<file path="src/rtl/factorial_sched.sv">
// ---------------------------------------------------------------------------
// factorial_sched
//
// Shares a single factorial engine among NREQ requesters. One request is
// accepted at a time via a round-robin arbiter, dispatched to the engine
// (operands 0 and 1 are answered locally), guarded by a watchdog, and the
// result is returned to the requester that issued it over a valid/ready
// response handshake.
//
// Ports
//   clk, resetn        clock, asynchronous active-low reset
//   req_valid[NREQ]    per-requester request valid
//   req_data[4*NREQ]   operands, requester i on bits [4i+3:4i]
//   req_ready[NREQ]    one-hot grant (combinational, IDLE only)
//   resp_valid[NREQ]   one-hot response valid, held until accepted
//   resp_data[46]      result (1 for operands 0/1, 0 on timeout)
//   resp_err           timeout flag, qualified by resp_valid
//   resp_ready[NREQ]   per-requester response accept
//   fact_in_data[4]    operand to the engine
//   fact_in_valid      one-cycle dispatch strobe to the engine
//   fact_out_data[46]  engine result
//   fact_out_valid     engine result strobe
//   fact_out_busy      engine busy; dispatch is held off while set
// ---------------------------------------------------------------------------
module factorial_sched #(
    parameter int NREQ    = 4,
    parameter int TIMEOUT = 32
) (
    input  logic                clk,
    input  logic                resetn,
    input  logic [NREQ-1:0]     req_valid,
    input  logic [4*NREQ-1:0]   req_data,
    output logic [NREQ-1:0]     req_ready,
    output logic [NREQ-1:0]     resp_valid,
    output logic [45:0]         resp_data,
    output logic                resp_err,
    input  logic [NREQ-1:0]     resp_ready,
    output logic [3:0]          fact_in_data,
    output logic                fact_in_valid,
    input  logic [45:0]         fact_out_data,
    input  logic                fact_out_valid,
    input  logic                fact_out_busy
);

    localparam int IDW = (NREQ > 1) ? $clog2(NREQ) : 1;
    localparam logic [7:0] TIMER_LAST = 8'(TIMEOUT - 1);

    typedef enum logic [1:0] {
        IDLE  = 2'd0,
        ISSUE = 2'd1,
        WAIT  = 2'd2,
        RESP  = 2'd3
    } state_t;

    state_t          state;
    logic [3:0]      op;
    logic [IDW-1:0]  id;
    logic [IDW-1:0]  last;
    logic [7:0]      timer;
    logic [45:0]     result;
    logic            err;

    // Round-robin arbitration
    logic [NREQ-1:0] grant;
    logic [IDW-1:0]  grant_id;
    logic            grant_found;
    logic [IDW-1:0]  idx;
    logic [3:0]      op_slice [NREQ];
    logic [3:0]      sel_op;
    logic            accept;

    generate
        for (genvar gi = 0; gi < NREQ; gi++) begin : g_req
            assign op_slice[gi]   = req_data[4*gi +: 4];
            // Response valid is a decode of the registered state and id,
            // so it drops to zero immediately on reset.
            assign resp_valid[gi] = (state == RESP) && (id == IDW'(gi));
        end
    endgenerate

    // Search starts one past the last granted requester and wraps, so a
    // requester that was just served has the lowest priority next time.
    always_comb begin
        grant       = '0;
        grant_id    = '0;
        grant_found = 1'b0;
        idx         = '0;
        for (int k = 1; k <= NREQ; k++) begin
            idx = IDW'((int'(last) + k) % NREQ);
            if (!grant_found && req_valid[idx]) begin
                grant_found = 1'b1;
                grant[idx]  = 1'b1;
                grant_id    = idx;
            end
        end
    end

    assign sel_op = op_slice[grant_id];

    // Grant is combinational but forced low while reset is asserted so no
    // transfer can be signalled to the fabric during reset.
    assign req_ready = ((state == IDLE) && resetn) ? grant : '0;
    assign accept    = |(req_valid & req_ready);

    // Dispatch strobe must react to busy within the same cycle, hence it is
    // a decode rather than a register.
    assign fact_in_valid = (state == ISSUE) && !fact_out_busy;
    assign fact_in_data  = op;
    assign resp_data     = result;
    assign resp_err      = err;

    always_ff @(posedge clk or negedge resetn) begin
        if (!resetn) begin
            state  <= IDLE;
            last   <= IDW'(NREQ - 1);
            op     <= '0;
            id     <= '0;
            timer  <= '0;
            result <= '0;
            err    <= 1'b0;
        end else begin
            case (state)
                IDLE: begin
                    if (accept) begin
                        op   <= sel_op;
                        id   <= grant_id;
                        last <= grant_id;
                        if (sel_op <= 4'd1) begin
                            // 0! = 1! = 1, no engine round trip needed
                            result <= 46'd1;
                            err    <= 1'b0;
                            state  <= RESP;
                        end else begin
                            state  <= ISSUE;
                        end
                    end
                end
                ISSUE: begin
                    if (!fact_out_busy) begin
                        timer <= '0;
                        state <= WAIT;
                    end
                end
                WAIT: begin
                    // A result arriving on the last watchdog cycle still wins.
                    if (fact_out_valid) begin
                        result <= fact_out_data;
                        err    <= 1'b0;
                        state  <= RESP;
                    end else if (timer == TIMER_LAST) begin
                        result <= '0;
                        err    <= 1'b1;
                        state  <= RESP;
                    end else begin
                        timer  <= timer + 8'd1;
                    end
                end
                RESP: begin
                    // Only the owning requester can retire the response.
                    if (resp_ready[id]) begin
                        state <= IDLE;
                    end
                end
                default: state <= IDLE;
            endcase
        end
    end

endmodule
</file>
<file path="config.mk">
export PLATFORM = asap7
export DESIGN_NAME = factorial_sched
export DESIGN_NICKNAME = d
export VERILOG_FILES = /design/src/rtl/factorial_sched.sv
export SDC_FILE = /design/constraint.sdc
export NUM_CORES = 1
export LEC_CHECK = 0
export BUFFER_PORTS_ARGS = -buffer_cell BUFx2_ASAP7_75t_R
export CELL_PAD_IN_SITES_DETAIL_PLACEMENT = 1
export CELL_PAD_IN_SITES_GLOBAL_PLACEMENT = 1
export CORE_MARGIN = 2
export CORE_UTILIZATION = 41
export CORNER = TC
export CTS_BUF_LIST = BUFx8_ASAP7_75t_R
export DETAILED_ROUTE_END_ITERATION = 12
export GPL_TIMING_DRIVEN = 0
export HOLD_SLACK_MARGIN = 6.0
export PLACE_DENSITY_LB_ADDON = 0.1
export RECOVER_POWER = 25
export SETUP_SLACK_MARGIN = 40.0
export SLEW_MARGIN = 20
export SYNTH_ARGS = -nofsm -noshare
export SYNTH_HDL_FRONTEND = slang
export SYNTH_SLANG_ARGS = --single-unit
</file>
<file path="constraint.sdc">
# times in ps, capacitances in fF
create_clock -name clk -period 442 [get_ports clk]
set_input_delay 44.2 -clock clk [delete_from_list [all_inputs] [get_ports clk]]
set_output_delay 44.2 -clock clk [all_outputs]
set_load 1 [all_outputs]
</file>
==> flow_summary.yaml, run 1 <==
route:
  totalWireLength_mm: 1.33
  dr.pass1.iters: 4
  vias_per_cell: 6.52
  drc: 0
  wl_per_cell_um: 2.13
  ant_nets: 0
  drt_iter0_markers: 90
  vias: 4054
clock_network:
  clockBufferDepth: 2
  tritoncts: "done"
  cts.clk_slew.worst_paths_ps: 15
  ctsHoldBuffers: 0
  ctsRootBufferMaster: "BUFx8"
  clock_latency_ps: 52
  cts_sinks: 65
  htreeDepth: 3
  cts_made_buffers: 9
  post-cts-setup-buffers: 0
  cts_resized: 0
sta:
  slew_headroom: 0.0351
  drv_slew: 0
  finalHoldViolCount: 0
  setup-tns-final_ps: 0
  fmax_mhz: 2640
  fin_skew_ps: 2.68
  min_period_ps: 379
  rsz0062_at_grt: "no"
  tightest_slew_ps: 309
  timing.hold.ws_ps: 11.2
  min_period_over_period: 0.858
  setup_viol_count_final: 0
  fin_ws_ps: 62.9
floorplan:
  die_y_um: 15.0
  num_rows: 40
  start_util: 0.418
  die_width_um: 15.0
  core_um2: 118
  ios: 134
  die-area_um2: 224
synthesis:
  synth_area_leaders: "DFFASRHQNx1 50%, AO32x1 12%, INVx1 5.9%, AND2x2 3.2%, AND3x1 2.3%"
  synth_seq_cells: 65
  synth_area_um2: 49.3
  yosysTopAreaCell: "DFFASRHQNx1"
  yosys.area.top_type_share: 0.500
  ys_warn_count: 1
  syn_area_per_cell_um2: 0.149
  synth_cell_types: 37
  yosysSeqAreaShare: 0.500
  synth_cells: 331
run_status:
  status: "finished, final reports clean"
place:
  gp_congestion: 0.540
  dpl.cell_count: 606
  place_ws_ps: 61.4
  port_buffers: 131
  dp_hpwl_mm: 1.07
final_layout:
  diodes: 0
  final_layout_size_suffix_gt1_frac: 0.387
  area_growth_pct: 34.0
  layout.nets: 611
  fin_cells: 622
  fill_cells: 899
  final_core_util: 0.560
critical_path:
  cp_max_fo: 10
  endpoint_kind: "flop"
  start_kind: "flop"
  critPathKind: "reg -> reg"
  required_ps: 476
  cp.arrival_ps: 413
global_route:
  gr-usage-m3: 0.132
  m4_usage: 0.0310
  overflow: 0
  grt_max_degree: 67
  first_global_vias: 4035
  use_m2: 0.145
  busiest_layer: "M2"
  grt_pass1_wl_mm: 2.05
  grtUsageTotal: 0.0700
power:
  p_leak_nw: 45.6
  powerDensity_mw_per_mm2: 13100
  ir_worst_vdd_v: 0.00506
job:
  max_cap_viol_count: 0
hold_path:
  min_path_type: "in -> reg"
-- report_power, final --
part / switching (mW) / internal, mW / total [mW]
clock: 0.0619 / 0.0796 / 0.141
combinational: 0.221 / 0.210 / 0.432
sequential: 0.0341 / 0.254 / 0.289
-- layout make-up --
class	instances	area, µm²	area share
Clock buffer	10	1.75	0.0265
Multi-Input combinational cell	176	19.2	0.291
Tap cell	80	2.33	0.0353
Sequential cell	65	24.6	0.373
Clock inverter	6	0.321	0.00486
Timing Repair Buffer	131	9.55	0.145
Buffer	21	2.38	0.0360
Inverter	68	3.00	0.0455
Tie cell	65	2.84	0.0431
-- cell usage after synthesis, drive strengths merged --
cell type,instances
AO221,3
TIEHI,1
NOR2,3
AOI221,1
XOR2,2
DFFASRHQN,65
OR4,3
OR2,5
AND2,18
INV,68
AOI22,2
OA31,3
NAND2,9
OR3,10
BUF,21
AO31,1
OA21,7
AO21,13
OAI22,1
OA211,4
AOI21,8
AND4,8
AO32,50
AO22,1
OAI21,8
XNOR2,1
OR5,1
NAND3,1
AND3,13
-- registers in the layout, summed over array words and instances, names as in the netlist --
name,count
fact_in_data,4
last,2
id,2
state,2
resp_err,1
timer,8
resp_data,46
-- kinds of logic (layout without fill, tap and decap cells) --
group,after synthesis,count (layout),synth area share
DFF,65,65,0.500
and+or+nand+nor,71,71,0.134
buffers and inverters,89,236,0.109
other,1,65,0.000888
xor gates and xnor gates,3,3,0.00977
AOI/OAI and AO/OA,102,102,0.246
-- critical path, stage by stage, from the launching register on --
cell	delay (ps)
DFFASRHQNx1	80
INVx2	27
OR3x1	52
AO32x1	40
BUFx2	32
AO21x1	29
NAND3x1	19
BUFx6f	29
BUFx12f	21
AO32x1	25
-- cell usage in the layout, fill, tap and decap left out, types with 4 or more instances in the layout --
| master | count |
|---|---|
| AND4x1 | 8 |
| TIEHIx1 | 65 |
| NAND2x1 | 9 |
| DFFASRHQNx1 | 65 |
| AND3x1 | 13 |
| OR2x2 | 4 |
| OAI21x1 | 8 |
| INVx1 | 69 |
| OA211x2 | 4 |
| AO32x1 | 50 |
| AO21x1 | 12 |
| BUFx8 | 10 |
| OA21x2 | 7 |
| OR3x1 | 9 |
| BUFx2 | 144 |
| AND2x2 | 18 |
| AOI21x1 | 8 |
| INVx2 | 4 |
-- path summary, 6_finish.rpt --
kind                                    from       endpoint  slack (ps)  depth (start not counted)
max                                 state[1]  resp_data[38]          63                          9
min                        fact_out_data[33]  resp_data[33]          11                          2
max reg2reg                         state[1]  resp_data[38]          63                          9
min reg2reg                         timer[6]       timer[6]          67                          1
max in group asynchronous             resetn        last[1]         263                          1
min in group asynchronous             resetn  resp_data[14]          47                          1
-- metal layers --
metal	vias up	routed length (µm)	share of wire
M7	-	0	0
M6	0	0	0
M5	0	108	0.081
M4	83	132	0.099
M3	259	606	0.46
M2	2188	479	0.36
M1	1524	-	-
-- per-stage QoR --
stage,instance area [µm²],power [mW]
2_1_floorplan,52.1,0.604
3_3_place_gp,63.9,0.721
3_5_place_dp,63.9,0.729
4_1_cts,66.0,0.871
5_1_grt,66.0,0.901
6_report,66.0,0.862
No activity file was read; power rests on OpenSTA's default activity.
==> inputs of run 2 (changes only) <==
--- a/config.mk
+++ b/config.mk
@@ -15,8 +15,10 @@
 export DETAILED_ROUTE_END_ITERATION = 12
 export GPL_TIMING_DRIVEN = 0
 export HOLD_SLACK_MARGIN = 6.0
+export MAX_ROUTING_LAYER = M5
 export PLACE_DENSITY_LB_ADDON = 0.1
 export RECOVER_POWER = 25
+export REMOVE_ABC_BUFFERS = 1
 export SETUP_SLACK_MARGIN = 40.0
 export SLEW_MARGIN = 20
 export SYNTH_ARGS = -nofsm -noshare
==> run 2 against run 1 <==
Against the previous run: sequential share of layout area increased by 0.15 points; critical path depth fell by 1; first-iteration DRC count down 11%; clock power is essentially flat; cell count decreased by 0.80%; utilization down 0.22 points; cell area is 0.40% lower; non-clock buffer count decreased by 4; worst hold slack worse by 0.42 ps; global-route usage grew 2.0 points.
==> flow_summary.yaml, run 2 (synthesis gave the netlist of run 1 again) <==
run_status:
  status: "finished, final reports clean"
clock_network:
  cts.clk_slew.worst_paths_ps: 15
  ctsHoldBuffers: 0
  ctsRootBufferMaster: "BUFx8"
  clockBufferDepth: 2
  cts_made_buffers: 9
  clock_latency_ps: 53
  htreeDepth: 3
  cts_sinks: 65
  tritoncts: "done"
floorplan:
  start_util: 0.418
  num_rows: 40
  die_y_um: 15.0
  die-area_um2: 224
  die_width_um: 15.0
  ios: 134
  core_um2: 118
sta:
  min_period_over_period: 0.896
  slew_headroom: 0.0726
  setup_viol_count_final: 0
  fin_skew_ps: 3.47
  fmax_mhz: 2530
  tightest_slew_ps: 297
  drv_slew: 0
  fin_ws_ps: 46.0
  min_period_ps: 396
  rsz0062_at_grt: "no"
  finalHoldViolCount: 0
  setup-tns-final_ps: 0
route:
  wl_per_cell_um: 2.12
  ant_nets: 0
  drc: 0
  dr.pass1.iters: 4
  wl_m3_um: 569
  dr_wl_m4_um: 156
  totalWireLength_mm: 1.31
  vias_per_cell: 6.48
  m2_length_um: 489
  drt_iter0_markers: 80
  vias: 3999
hold_path:
  min_path_type: "in -> reg"
  worstHoldStart: "fact_out_data[13]"
  worstHoldEndpoint: "resp_data[13]"
  holdPathStages: 2
critical_path:
  start_kind: "input pin"
  reg2reg_slack_ps: 56
  endpoint_kind: "flop"
  required_ps: 487
  r2r_cells: 7
  rr_startpoint: "state[0]"
  critPathKind: "in -> reg"
  cp_max_fo: 66
  reg2reg_to: "resp_data[5]"
  cp.arrival_ps: 441
place:
  placed_area_um2: 62.9
  port_buffers: 133
  gp_congestion: 0.576
  dp_hpwl_mm: 1.05
  place_ws_ps: -13.6
final_layout:
  final_layout_size_suffix_gt1_frac: 0.389
  area_growth_pct: 33.5
  layout.nets: 607
  mostFrequentLayoutCell: "BUFx2"
  design_area_um2: 65.7
  final_core_util: 0.558
  largest_reg_flops: 46
  diodes: 0
  final_cell_mix: "133 x BUFx2, 67 x INVx1, 65 x DFFASRHQNx1, 65 x TIEHIx1, 49 x AO32x1"
job:
  max_cap_viol_count: 0
global_route:
  first_global_vias: 3848
  grt_max_degree: 67
  grtUsageTotal: 0.0904
  grt_pass1_wl_mm: 2.02
  overflow: 0
power:
  p_total_mw: 0.870
  powerDensity_mw_per_mm2: 13200
  p_leak_nw: 44.7
  ir_worst_vdd_v: 0.00538
run 2: cell types whose count changed in the layout (fill, tap and decap cells not counted), sizes merged:
cell	delta
BUF	-4
INV	-1
run 2: through the flow:
step	std cells	hold WS (ps)
after detailed placement	595	67.8
after global routing	617	8.22
after global placement	587	66.2
final	617	10.7
after floorplan	374	17.5
after CTS	615	9.38
run 2: critical path, cell delays in order:
cell     delay, ps
BUFx2          120
AND3x1          60
AND2x2          49
AO21x1          34
NAND3x2         23
BUFx6f          29
BUFx6f          24
AO32x1          34
run 2: per-layer routing:
layer	vias to the layer above	global-route usage	part of all wire
M6	0	-	0
M1	1514	-	-
M2	2145	0.149	0.37
M7	-	-	0
M5	0	0.0351	0.071
M3	263	0.123	0.43
M4	77	0.0376	0.12
run 2: what timing repair did:
action                     4_1_cts  5_1_grt
setup buffers                    5        2
setup endpoints to repair       38       23
resized for setup                3        0
run 2: worst max-delay path by stage:
stage                     startpoint       endpoint  slack (ps)  depth (start not counted)
final                         resetn   resp_data[5]          46                          8
after detailed placement     last[1]   resp_data[5]         -14                          9
after global placement        resetn  resp_data[33]         -74                          6
after floorplan              last[1]  resp_data[10]           6                          7
after CTS                   state[1]   resp_data[5]          51                          8
after global routing          resetn   resp_data[8]          23                          8
run 2: where the power goes:
group	internal (mW)	switching, mW	leakage (nW)
clock	0.0794	0.0623	2.64
sequential	0.254	0.0372	10.6
combinational	0.216	0.221	31.5
run 2: cell type report:
cell class	instances	area, µm²
Inverter	68	3.02
Fill cell	873	52.1
Multi-Input combinational cell	176	19.3
Sequential cell	65	24.6
Tap cell	80	2.33
Clock buffer	10	1.75
Clock inverter	5	0.292
Tie cell	65	2.84
Timing Repair Buffer	148	11.5
